**src/rtl/spi_byte_rx.sv**
```systemverilog
// SPI mode-0 receiver, MSB first: oversamples sclk/sdi/cs_n in the clk domain,
// assembles WIDTH-bit words and queues them in a DEPTH-entry valid/ready FIFO.
module spi_byte_rx #(
   parameter int WIDTH   = 8,
   parameter int DEPTH   = 4,
   parameter int TIMEOUT = 1024
) (
   input  logic             clk,
   input  logic             rst_n,
   input  logic             sclk,
   input  logic             sdi,
   input  logic             cs_n,
   output logic [WIDTH-1:0] rx_data,
   output logic             rx_valid,
   input  logic             rx_ready,
   output logic             overflow,
   input  logic             ovf_clr,
   output logic             frame_err
);

   localparam int AW = $clog2(DEPTH);
   localparam int BW = $clog2(WIDTH + 1);
   localparam int IW = $clog2(TIMEOUT + 1);
   localparam logic [BW-1:0] LAST_BIT = BW'(WIDTH - 1);
   localparam logic [IW-1:0] IDLE_MAX = IW'(TIMEOUT);

   logic [2:0]       sclk_q;
   logic [1:0]       sdi_q;
   logic [2:0]       cs_q;

   logic [WIDTH-1:0] shreg_q, shreg_d;
   logic [BW-1:0]    bitcnt_q, bitcnt_d;
   logic [IW-1:0]    idle_q, idle_d;

   logic [WIDTH-1:0] mem_q [DEPTH];
   logic [AW:0]      wr_q, wr_d;
   logic [AW:0]      rd_q, rd_d;
   logic             overflow_q, overflow_d;
   logic             frame_err_q;

   logic             rise, cs_sync, cs_rise, shift_en, word_done, timeout_hit, abort;
   logic [WIDTH-1:0] push_word;
   logic             full, empty, pop, push_ok, drop;

   // Bit 2 of sclk_q/cs_q is only an edge-detect delay, not part of the synchronizer.
   always_ff @(posedge clk or negedge rst_n) begin
      if (!rst_n) begin
         sclk_q <= 3'b000;
         sdi_q  <= 2'b00;
         cs_q   <= 3'b111;
      end else begin
         sclk_q <= {sclk_q[1:0], sclk};
         sdi_q  <= {sdi_q[0], sdi};
         cs_q   <= {cs_q[1:0], cs_n};
      end
   end

   always_comb begin
      rise        = sclk_q[1] & ~sclk_q[2];
      cs_sync     = cs_q[1];
      cs_rise     = cs_q[1] & ~cs_q[2];
      shift_en    = rise & ~cs_sync;
      word_done   = shift_en & (bitcnt_q == LAST_BIT);
      // A rise in the same cycle as the timeout restarts the idle count instead.
      timeout_hit = (idle_q == IDLE_MAX) & ~shift_en;
      abort       = (bitcnt_q != '0) & (cs_rise | timeout_hit);
      push_word   = {shreg_q[WIDTH-2:0], sdi_q[1]};
   end

   always_comb begin
      shreg_d  = shreg_q;
      bitcnt_d = bitcnt_q;
      idle_d   = idle_q;
      if (shift_en) begin
         shreg_d  = push_word;
         bitcnt_d = word_done ? '0 : bitcnt_q + BW'(1);
      end else if (abort) begin
         bitcnt_d = '0;
      end
      if (rise || (bitcnt_q == '0) || abort) begin
         idle_d = '0;
      end else if (idle_q != IDLE_MAX) begin
         idle_d = idle_q + IW'(1);
      end
   end

   always_ff @(posedge clk or negedge rst_n) begin
      if (!rst_n) begin
         shreg_q     <= '0;
         bitcnt_q    <= '0;
         idle_q      <= '0;
         frame_err_q <= 1'b0;
      end else begin
         shreg_q     <= shreg_d;
         bitcnt_q    <= bitcnt_d;
         idle_q      <= idle_d;
         frame_err_q <= abort;
      end
   end

   // A pop in the same cycle frees the slot, so a push into a full FIFO is still taken.
   always_comb begin
      empty      = (wr_q == rd_q);
      full       = (wr_q[AW] != rd_q[AW]) && (wr_q[AW-1:0] == rd_q[AW-1:0]);
      pop        = ~empty & rx_ready;
      push_ok    = word_done & (~full | pop);
      drop       = word_done & full & ~pop;
      wr_d       = push_ok ? wr_q + (AW+1)'(1) : wr_q;
      rd_d       = pop ? rd_q + (AW+1)'(1) : rd_q;
      overflow_d = overflow_q;
      if (drop) begin
         overflow_d = 1'b1;
      end else if (ovf_clr) begin
         overflow_d = 1'b0;
      end
   end

   always_ff @(posedge clk or negedge rst_n) begin
      if (!rst_n) begin
         wr_q       <= '0;
         rd_q       <= '0;
         overflow_q <= 1'b0;
      end else begin
         wr_q       <= wr_d;
         rd_q       <= rd_d;
         overflow_q <= overflow_d;
      end
   end

   always_ff @(posedge clk or negedge rst_n) begin
      if (!rst_n) begin
         for (int i = 0; i < DEPTH; i++) begin
            mem_q[i] <= '0;
         end
      end else if (push_ok) begin
         mem_q[wr_q[AW-1:0]] <= push_word;
      end
   end

   assign rx_data   = mem_q[rd_q[AW-1:0]];
   assign rx_valid  = ~empty;
   assign overflow  = overflow_q;
   assign frame_err = frame_err_q;

endmodule

```
**config.mk**
```make
export PLATFORM = ihp-sg13g2
export DESIGN_NAME = spi_byte_rx
export DESIGN_NICKNAME = d
export VERILOG_FILES = /design/src/rtl/spi_byte_rx.sv
export SDC_FILE = /design/constraint.sdc
export NUM_CORES = 1
export LEC_CHECK = 0
export ABC_AREA = 0
export BUFFER_PORTS_ARGS = -buffer_cell sg13g2_buf_2
export CAP_MARGIN = 5
export CORE_MARGIN = 18
export CORE_UTILIZATION = 40
export DETAILED_ROUTE_END_ITERATION = 16
export GPL_TIMING_DRIVEN = 0
export PLACE_DENSITY = 0.6
export SYNTH_ARGS = -nofsm -noshare
export SYNTH_HDL_FRONTEND = slang
export SYNTH_SLANG_ARGS = --single-unit
```
**constraint.sdc**
```tcl
create_clock -name clk -period 2.7 [get_ports clk]
set_input_delay 0.135 -clock clk [delete_from_list [all_inputs] [get_ports clk]]
set_output_delay 0.135 -clock clk [all_outputs]
set_load 0.05 [all_outputs]
```
==> results by group, run 1 <==
Status
  • Status: finished with violations
  • Failing checks: fanout limit

Worst hold path
  • Hold Crit Class: in2async

Route
  • Vias/cell: 6.29
  • Drt wl/cell: 27.2 µm
  • Metal2 Routed Length: ~4 mm
  • Iter 0 DRT Violations: 56
  • # DRC: 0
  • Final WL: 7.70 mm
  • Total number of vias: 1780
  • Pre-Repair DR Iteration Count: 4
  • Final ANT Viol Nets: 0
  • Metal4 Wirelength: 13 µm
  • Metal3 WL: 3.68 mm

Yosys
  • Mux contribution to synthesized area: 0.185
  • Largest family of logic cells by synthesized area: multiplexers
  • Post-synthesis compound-gate area fraction: 0.0116
  • Cells after Synth: 217
  • Synth top area cells: dfrbpq_1 63%, mux2_1 13%, mux4_1 5.6%
  • Cell taking the most area after synthesis: dfrbpq_1
  • Avg Cell Area, Syn: 25.2 µm²
  • Distinct cells, synth: 28
  • Simple-Gate Fraction of Synth Area: 0.0981
  • Seq cells post-synth: 70
  • Top-area cell type share of the netlist area: 0.627
  • Most instantiated cells after synthesis: 70 x dfrbpq_1, 39 x mux2_1, 16 x xnor2_1, 12 x and2_1, 9 x nand4_1
  • Syn Nets: ~220
  • Mapped Area: 5470 µm²
  • Primary FF master, synth: dfrbpq_1
  • Most frequent cell after synthesis: dfrbpq_1
  • Register area share after synthesis: 0.627
  • XOR/XNOR share of the synthesized area: 0.0531
  • Yosys warns: 1

Power
  • Pleak: about 0.47 µW
  • PD cells: 416 nW/µm²
  • Internal power component: 2150 µW
  • Clk network pwr share: 0.283
  • Psw: 456 µW
  • Max VDD drop: 3.27 mV
  • Share of power burned in registers: 0.594
  • Sw frac: 0.175
  • Logic pwr share: 0.122

Timing
  • Setup violations, final: 0
  • Setup TNS: 0 ns
  • Max Fclk: 0.577 GHz
  • Hold Fails Final Rpt: 0
  • RSZ-0062 raised after global routing: false
  • Slew Limit Fails: 0
  • Pins over their fanout limit: 1
  • Slew @ Worst Pin: between 0.4 and 0.5 ns
  • Slew headroom: 0.831
  • Tmin final: 1.73 ns
  • Final worst path period share: 0.642
  • Fin Clk Skew: 0.00401 ns

Setup path
  • Crit path required time: around 2.6 ns
  • Critical path, cell by cell: buf_1 -> buf_1 -> buf_1 -> mux4_1 -> buf_2
  • Crit-path max cell delay: 0.36 ns
  • Critical Path Slowest Stage Cell: buf_1
  • Setup crit end kind: primary output
  • Critical path class: reg2out
  • Worst path top cell family by delay: buffers and inverters
  • Buffer and inverter count on the worst path: 4
  • Worst EP arrival: roughly 1.6 ns
  • Startpoint Class: flop
  • Crit-path most repeated cell: buf_1
  • Critical path peak fanout: 8

Floorplanning
  • # IOs: 18
  • Core area: between 10000 and 15000 µm²
  • Initial core utilization: 0.414
  • # rows: 30
  • Die span in x: 153 µm
  • # Taps: 0
  • Die Y: 153 µm
  • Die area: 23400 µm²

Global route
  • Grt ovf: 0
  • GRT Util Overall: 0.0495
  • First-pass GRT wire length: 12.7 mm
  • Initial antenna violation count: 0
  • Vias in the first global route: 1929
  • Largest net degree at the start of global routing: 17

Final layout
  • Final #Nets: 282
  • Footprint of the multi-input gates: between 1500 and 2000 µm²
  • Area growth syn-to-layout: 14.7%
  • Design Area, Final: 6280 µm²
  • Diodes inserted: 0
  • Fillers: 727
  • Share of layout cells above drive strength 1: 0.138
  • Register area: approximately 3400 µm²

Clock tree
  • Worst skew pair latency: around 0.33 ns
  • CTS tree: built
  • Root Driver: buf_4
  • Max Buffers Root-to-Sink: 2
  • Total CTS buffers: 17
  • Worst-path clk slew: 0.03 ns
  • CTS H-tree lvls: 4
  • Clock Sinks: 70

Job
  • Max Cap Violations: 0

Placed design
  • Hpwl dp: 5.16 mm
  • PortBufs: 17
  • Area after DPL: ~5700 µm²
  • GP Congestion: 0.454
-- flip-flops by register name (all words and copies together), names as in the netlist --
register and flops:
mem_q 32, idle_q 11, shreg_q 7, bitcnt_q 4, cs_q 3, rd_q 3, sclk_q 3, wr_q 3
sdi_q 2, frame_err 1, overflow 1
-- power groups by stage --
stage / logic, µW / clock network (µW) / registers [µW]
6_report: 320 / 740 / 1550
3_3_place_gp: 306 / 0 / 1570
3_5_place_dp: 318 / 0 / 1570
4_1_cts: 323 / 754 / 1550
2_1_floorplan: 250 / 0 / 1550
5_1_grt: 342 / 801 / 1560
-- path summary, 6_finish.rpt --
check                          start          end  slack [ns]  depth (start not counted)
setup / recovery             rd_q[0]   rx_data[4]        0.97                          5
hold / removal                 rst_n     mem_q[9]        0.16                          2
setup reg to reg             rd_q[0]     mem_q[4]        1.24                          8
hold reg to reg            sclk_q[0]    sclk_q[1]        0.19                          0
max in group asynchronous      rst_n  bitcnt_q[2]        2.11                          4
min in group clk           sclk_q[0]    sclk_q[1]        0.19                          0
-- metrics by stage --
step / hold WS (ns) / setup slack (ns) / instances / power, µW / util
final: 0.159 / 0.968 / 283 / 2610 / 0.475
after global routing: 0.153 / 0.839 / 283 / 2700 / 0.475
after CTS: 0.155 / 0.927 / 283 / 2630 / 0.475
after detailed placement: 0.184 / 1.22 / 251 / 1880 / 0.435
after global placement: 0.184 / 1.37 / 234 / 1870 / 0.425
after floorplan: 0.167 / 1.50 / 217 / 1800 / -
-- layer usage --
metal   global-route usage  vias to the layer above  share of wire
Metal2               0.116                      814           0.52
Metal4                   0                        0         0.0017
Metal1                   -                      960              -
Metal3              0.0852                        6           0.48
Metal5                   0                        -              0
-- placed cells by master, fill, tap and decap left out --
master	synthesis	layout
a21o_1	1	1
a21oi_1	1	1
a221oi_1	1	1
and2_1	12	12
and3_1	1	1
and4_1	1	1
buf_1	6	23
buf_2	1	18
buf_4	3	4
buf_8	0	16
dfrbpq_1	70	70
dlygate4sd3_1	0	5
inv_1	8	18
mux2_1	39	39
mux4_1	8	8
nand2_1	7	7
nand2b_1	1	1
nand3_1	5	5
nand3b_1	2	2
nand4_1	9	9
nor2_1	5	5
nor2b_1	4	4
nor3_1	3	3
nor3_2	1	1
nor4_1	3	3
o21ai_1	3	3
or2_1	1	1
or4_1	1	1
xnor2_1	16	16
xor2_1	4	4
-- layout make-up --
type,count,area share
Sequential cell,70,0.546
Multi-Input combinational cell,129,0.303
Clock buffer,17,0.0624
Timing Repair Buffer,39,0.0572
Buffer,10,0.0153
Clock inverter,10,0.00867
Inverter,8,0.00694
-- cell families (layout without fill, tap and decap cells) --
logic type | Yosys count | after routing
AOI/OAI and AO/OA | 6 | 6
xor gates and xnor gates | 20 | 20
and+or+nand+nor | 56 | 56
DFF | 70 | 70
muxes | 47 | 47
buffers and inverters | 18 | 84
-- timing repair --
item	4_1_cts	5_1_grt
hold buffers	5	0
setup endpoints to repair	0	0
gates resized for setup	0	0
hold endpoints to repair	5	0
setup buffers	0	0
Power figures use the tool's default switching activity.
==> inputs of run 2 (changes only) <==
- clock period: 2.7 -> 1.68 ns (I/O delays scaled with it)
==> results by group, run 2 (synthesis results as in run 1) <==
Floorplanning
  • Die area: 23400 µm² (unchanged)
  • Core area: 13200 µm² (unchanged)
  • Die Y: 153 µm (unchanged)
  • # Taps: 0 (unchanged)
  • Die span in x: 153 µm (unchanged)
  • Initial core utilization: 0.414 (unchanged)
  • # rows: 30 (unchanged)
  • # IOs: 18 (unchanged)

Clock tree
  • Total CTS buffers: 17 (unchanged)
  • Root Driver: buf_4
  • Setup bufs post-CTS: 0 (unchanged)
  • Worst skew pair latency: 0.33 ns (about the same)
  • CTS H-tree lvls: 4 (unchanged)
  • CTS tree: built
  • Worst-path clk slew: 0.03 ns (about the same)
  • Clock Sinks: 70 (unchanged)
  • Max Buffers Root-to-Sink: 2 (unchanged)

Final layout
  • Top Registers: mem_q: 32 flops, idle_q: 11 flops, shreg_q: 7 flops
  • Most frequent cells in the layout: 70 x dfrbpq_1, 39 x mux2_1, 22 x buf_1
  • Diodes inserted: 0 (unchanged)
  • Most common cell after layout, fill and taps aside: dfrbpq_1
  • Final #Nets: 282 (unchanged)
  • Share of layout cells above drive strength 1: 0.141 (+0.00353)
  • Largest register by flop count: mem_q
  • Max reg flops: 32 (unchanged)
  • Area growth syn-to-layout: 14.8% (about the same)

Setup path
  • Flop2flop setup slack: 0.22 ns (-1.02 ns)
  • Critical path class: reg2out
  • Crit path required time: 1.60 ns (-0.97 ns)
  • FF-to-FF path depth: 8 (unchanged)
  • Worst EP arrival: 1.42 ns (-0.18 ns)
  • R2R Path End: mem_q[4]
  • Reg-to-Reg Start: rd_q[0]
  • Critical path peak fanout: 8 (unchanged)
  • Startpoint Class: flop
  • Setup crit end kind: primary output

Power
  • Clk network pwr share: 0.283 (about the same)
  • Internal power component: 3460 µW (+61%)
  • Sw frac: 0.174 (about the same)
  • Tot Pwr: 4190 µW (+61%)
  • PD cells: 668 nW/µm² (+61%)
  • Pleak: 0.474 µW (about the same)
  • Logic pwr share: 0.122 (about the same)
  • Share of power burned in registers: 0.595 (about the same)
  • Psw: 731 µW (+60%)
  • Max VDD drop: 5.24 mV (+60%)

Job
  • Max Cap Violations: 0 (unchanged)

Global route
  • GRT Max-Usage Layer: Metal2
  • Grt ovf: 0 (unchanged)
  • Largest net degree at the start of global routing: 17 (unchanged)
  • Initial antenna violation count: 0 (unchanged)
  • Grt Metal3 use: 0.0852 (unchanged)
  • GR Layer Usage Metal2: 0.116 (-0.000196)
  • Grt Metal4 use: 0 (unchanged)
  • First-pass GRT wire length: 12.7 mm (unchanged)
  • GRT Util Overall: 0.0495 (about the same)
  • Vias in the first global route: 1930 (+0.052%)

Timing
  • Setup TNS: 0 ns (unchanged)
  • Slew Limit Fails: 0 (unchanged)
  • Pins over their fanout limit: 1 (unchanged)
  • RSZ-0062 raised after global routing: false
  • Slew headroom: 0.882 (+0.0511)
  • Fin Clk Skew: 0.00401 ns (+0.000000360 ns)
  • Tmin final: 1.51 ns
  • Slew @ Worst Pin: 0.295 ns (-0.128 ns)
  • Setup violations, final: 0 (unchanged)
  • Hold Fails Final Rpt: 0 (unchanged)
  • Final worst path period share: 0.897
  • Max Fclk: 0.664 GHz

Placed design
  • PortBufs: 17 (unchanged)
  • Hpwl dp: 5.16 mm (unchanged)
  • GP Congestion: 0.454 (unchanged)

Route
  • Pre-Repair DR Iteration Count: 4 (unchanged)
  • Vias/cell: 6.29 (about the same)
  • Total number of vias: 1779 (-0.056%)
  • Iter 0 DRT Violations: 62 (+11%)
  • # DRC: 0 (unchanged)
  • Final WL: 7.69 mm (-0.19%)
  • Drt wl/cell: 27.2 µm (-0.19%)
  • Final ANT Viol Nets: 0 (unchanged)

Worst hold path
  • Hold Crit Class: in2async

Status
  • Failing checks: fanout limit
  • Status: finished with violations
[run 2: cell count changes in the layout (fill, tap and decap cells not counted)]
cell	change
buf_1	-1
buf_2	+1
[run 2: cell type report]
type	instances	area, µm²
flip-flops and latches	70	3430
clock inverters	10	54.4
repair buffers	39	361
plain buffers	10	96.2
inverters	8	43.5
clock buffers	17	392
fillers	728	6950
multi-input cells	129	1900
[run 2: critical path, cell delays in order, from the launching register on]
cell and delay [ns]:
dfrbpq_1 0.17, buf_1 0.12, buf_1 0.13, buf_2 0.23
mux4_1 0.30, buf_2 0.15
[run 2: stage by stage]
stage | instances | worst slack, ns | area [µm²] | util | hold WS (ns)
final | 283 | 0.174 | 6280 | 0.475 | 0.107
after global routing | 283 | 0.0604 | 6280 | 0.475 | 0.102
after CTS | 283 | 0.137 | 6280 | 0.475 | 0.104
after detailed placement | 251 | 0.202 | 5750 | 0.435 | 0.175
after global placement | 234 | 0.399 | 5630 | 0.425 | 0.175
after floorplan | 217 | 0.480 | 5470 | - | 0.116
[run 2: worst max-delay path by stage]
stage / cells past startpoint / slack [ns] / startpoint / end
after CTS: 5 / 0.14 / rd_q[0] / rx_data[4]
after detailed placement: 8 / 0.20 / rd_q[0] / mem_q[3]
after floorplan: 5 / 0.48 / rd_q[0] / rd_q[2]
after global placement: 4 / 0.40 / rd_q[0] / rx_data[4]
after global routing: 5 / 0.06 / rd_q[0] / rx_data[1]
final: 5 / 0.17 / rd_q[0] / rx_data[4]
[run 2: repair_timing]
item / 4_1_cts / 5_1_grt
endpoints found under the hold margin: 7 / 0
endpoints found under the setup margin: 7 / 0
hold buffers: 5 / 0
resized for setup: 1 / 0
[run 2: routing by layer]
metal	part of all wire	wire, µm
Metal5	0	0
Metal4	0.00091	7
Metal2	0.52	4000
Metal3	0.48	3680
[run 2: power groups by stage]
| stage | clock, µW | sequential (µW) | combinational, µW |
|---|---|---|---|
| 2_1_floorplan | 0 | 2490 | 402 |
| 3_3_place_gp | 0 | 2520 | 492 |
| 3_5_place_dp | 0 | 2520 | 510 |
| 4_1_cts | 1210 | 2500 | 519 |
| 5_1_grt | 1290 | 2510 | 548 |
| 6_report | 1190 | 2490 | 512 |
==> inputs of run 3 (changes only) <==
- PLACE_DENSITY: 0.6 -> 0.56
==> results by group, run 3 (synthesis results as in run 1) <==
Timing
  • Tmin final: 1.51 ns (+0.00304 ns)
  • Worst setup margin: 0.171 ns (-0.00304 ns)
  • Slew @ Worst Pin: 0.294 ns (-0.00147 ns)
  • Max Fclk: 0.663 GHz (-0.20%)
  • Pins over their fanout limit: 1 (unchanged)
  • Hold Fails Final Rpt: 0 (unchanged)
  • Setup TNS: 0 ns (unchanged)
  • RSZ-0062 raised after global routing: false
  • Slew headroom: 0.883 (about the same)
  • Slew Limit Fails: 0 (unchanged)
  • Fin Clk Skew: 0.00520 ns (+0.00119 ns)
  • Setup violations, final: 0 (unchanged)
  • Final worst path period share: 0.898 (+0.00181)

Floorplanning
  • # Taps: 0 (unchanged)
  • Core area: 13200 µm² (unchanged)
  • # IOs: 18 (unchanged)
  • Die area: 23400 µm² (unchanged)
  • Die span in x: 153 µm (unchanged)
  • # rows: 30 (unchanged)
  • Die Y: 153 µm (unchanged)
  • Initial core utilization: 0.414 (unchanged)

Power
  • Clk network pwr share: 0.285 (+0.002)
  • Share of power burned in registers: 0.592 (-0.003)
  • Logic pwr share: 0.122 (about the same)
  • Max VDD drop: 5.77 mV (+10%)
  • Sw frac: 0.176 (+0.00183)
  • Internal power component: 3460 µW (about the same)
  • Pleak: 0.472 µW (-0.33%)
  • Psw: 741 µW (+1.3%)
  • PD cells: 669 nW/µm² (+0.22%)
  • Tot Pwr: 4200 µW (+0.22%)

Placed design
  • PortBufs: 17 (unchanged)
  • Hpwl dp: 5.28 mm (+2.3%)
  • Dpl ws: 0.193 ns (-0.00922 ns)
  • GP Congestion: 0.454 (+0.18%)

Clock tree
  • Worst skew pair latency: 0.33 ns (about the same)
  • Root Driver: buf_4
  • Setup bufs post-CTS: 0 (unchanged)
  • Worst-path clk slew: 0.03 ns (about the same)
  • Max Buffers Root-to-Sink: 2 (unchanged)
  • Clock Sinks: 70 (unchanged)
  • Total CTS buffers: 17 (unchanged)
  • CTS H-tree lvls: 4 (unchanged)
  • CTS tree: built

Setup path
  • Setup crit end: rx_data[4]
  • Critical Path Slowest Stage Cell: mux4_1
  • Reg-to-Reg Start: cs_q[1]
  • Critical path, cell by cell: buf_1 -> buf_1 -> buf_2 -> mux4_1 -> buf_2
  • Crit path required time: 1.60 ns (about the same)
  • Critical path peak fanout: 8 (unchanged)
  • Worst EP arrival: 1.43 ns (about the same)
  • R2R Path End: mem_q[1]
  • Critical path class: reg2out
  • Setup crit end kind: primary output
  • FF-to-FF path depth: 6 (-2)
  • Flop2flop setup slack: 0.19 ns (-0.03 ns)
  • Beginning of the critical path: rd_q[0]
  • Crit-path max cell delay: 0.30 ns (about the same)
  • Startpoint Class: flop

Final layout
  • Most common cell after layout, fill and taps aside: dfrbpq_1
  • Top Registers: mem_q: 32 flops, idle_q: 11 flops, shreg_q: 7 flops
  • Largest register by flop count: mem_q
  • Max reg flops: 32 (unchanged)
  • Fillers: 742 (+1.9%)
  • Area growth syn-to-layout: 14.8% (unchanged)
  • Diodes inserted: 0 (unchanged)
  • Most frequent cells in the layout: 70 x dfrbpq_1, 39 x mux2_1, 22 x buf_1
  • Share of layout cells above drive strength 1: 0.141 (unchanged)
  • Final #Nets: 282 (unchanged)

Job
  • Max Cap Violations: 0 (unchanged)

Status
  • Failing checks: fanout limit
  • Status: finished with violations

Route
  • Final ANT Viol Nets: 0 (unchanged)
  • Total number of vias: 1706 (-4.1%)
  • Vias/cell: 6.03 (-4.1%)
  • Drt wl/cell: 27.4 µm (+0.88%)
  • # DRC: 0 (unchanged)
  • Pre-Repair DR Iteration Count: 4 (unchanged)
  • Iter 0 DRT Violations: 72 (+16%)
  • Final WL: 7.75 mm (+0.88%)

Global route
  • Vias in the first global route: 1961 (+1.6%)
  • Largest net degree at the start of global routing: 17 (unchanged)
  • Initial antenna violation count: 0 (unchanged)
  • GRT Util Overall: 0.0496 (+0.0000849)
  • First-pass GRT wire length: 12.6 mm (-0.40%)
  • Grt ovf: 0 (unchanged)

Worst hold path
  • Hold Crit Class: in2async
run 3: cell counts in the layout (fill, tap and decap cells not counted):
No cell type changed its count.
run 3: routing by layer:
metal,GRT usage,vias to the layer above,wire [µm],part of all wire
Metal3,0.0883,4,3890,0.50
Metal5,0,-,0,0
Metal2,0.113,739,3850,0.50
Metal4,0,0,15,0.0019
Metal1,-,963,-,-
run 3: layout make-up:
type	instances	area [µm²]	area share
Clock inverter	10	54.4	0.00867
Multi-Input combinational cell	129	1900	0.303
Inverter	8	43.5	0.00693
Sequential cell	70	3430	0.546
Timing Repair Buffer	39	361	0.0575
Clock buffer	17	392	0.0624
Buffer	10	96.2	0.0153
run 3: power groups by stage:
stage          registers [µW]  logic [µW]  clock network (µW)
2_1_floorplan            2490         402                   0
3_3_place_gp             2520         496                   0
5_1_grt                  2510         550                1310
3_5_place_dp             2520         513                   0
6_report                 2490         513                1200
4_1_cts                  2490         522                1230
run 3: worst min-delay path by stage:
stage	slack, ns	to	start	cells after the start
after global routing	0.10	shreg_q[2]	rst_n	2
after CTS	0.11	mem_q[9]	rst_n	2
after detailed placement	0.18	sdi_q[0]	sdi	1
final	0.11	shreg_q[2]	rst_n	2
after floorplan	0.12	sclk_q[0]	sclk	0
after global placement	0.17	sdi_q[0]	sdi	1
run 3: what timing repair did:
item	4_1_cts	5_1_grt
endpoints found under the hold margin	7	0
resized for setup	1	0
endpoints found under the setup margin	7	0
hold buffers	5	0
run 3: stage by stage:
| step | instances | hold slack [ns] | utilization | instance area [µm²] |
|---|---|---|---|---|
| 3_3_place_gp | 234 | 0.175 | 0.425 | 5630 |
| 3_5_place_dp | 251 | 0.175 | 0.435 | 5750 |
| 2_1_floorplan | 217 | 0.116 | - | 5470 |
| 4_1_cts | 283 | 0.114 | 0.475 | 6280 |
| 6_report | 283 | 0.108 | 0.475 | 6280 |
| 5_1_grt | 283 | 0.103 | 0.475 | 6280 |
run 3: critical path: cells and delay by family (launching register included):
kind                   cells  cell delay (ns)
multiplexers               1             0.30
flip-flops                 1             0.17
buffers and inverters      4             0.62
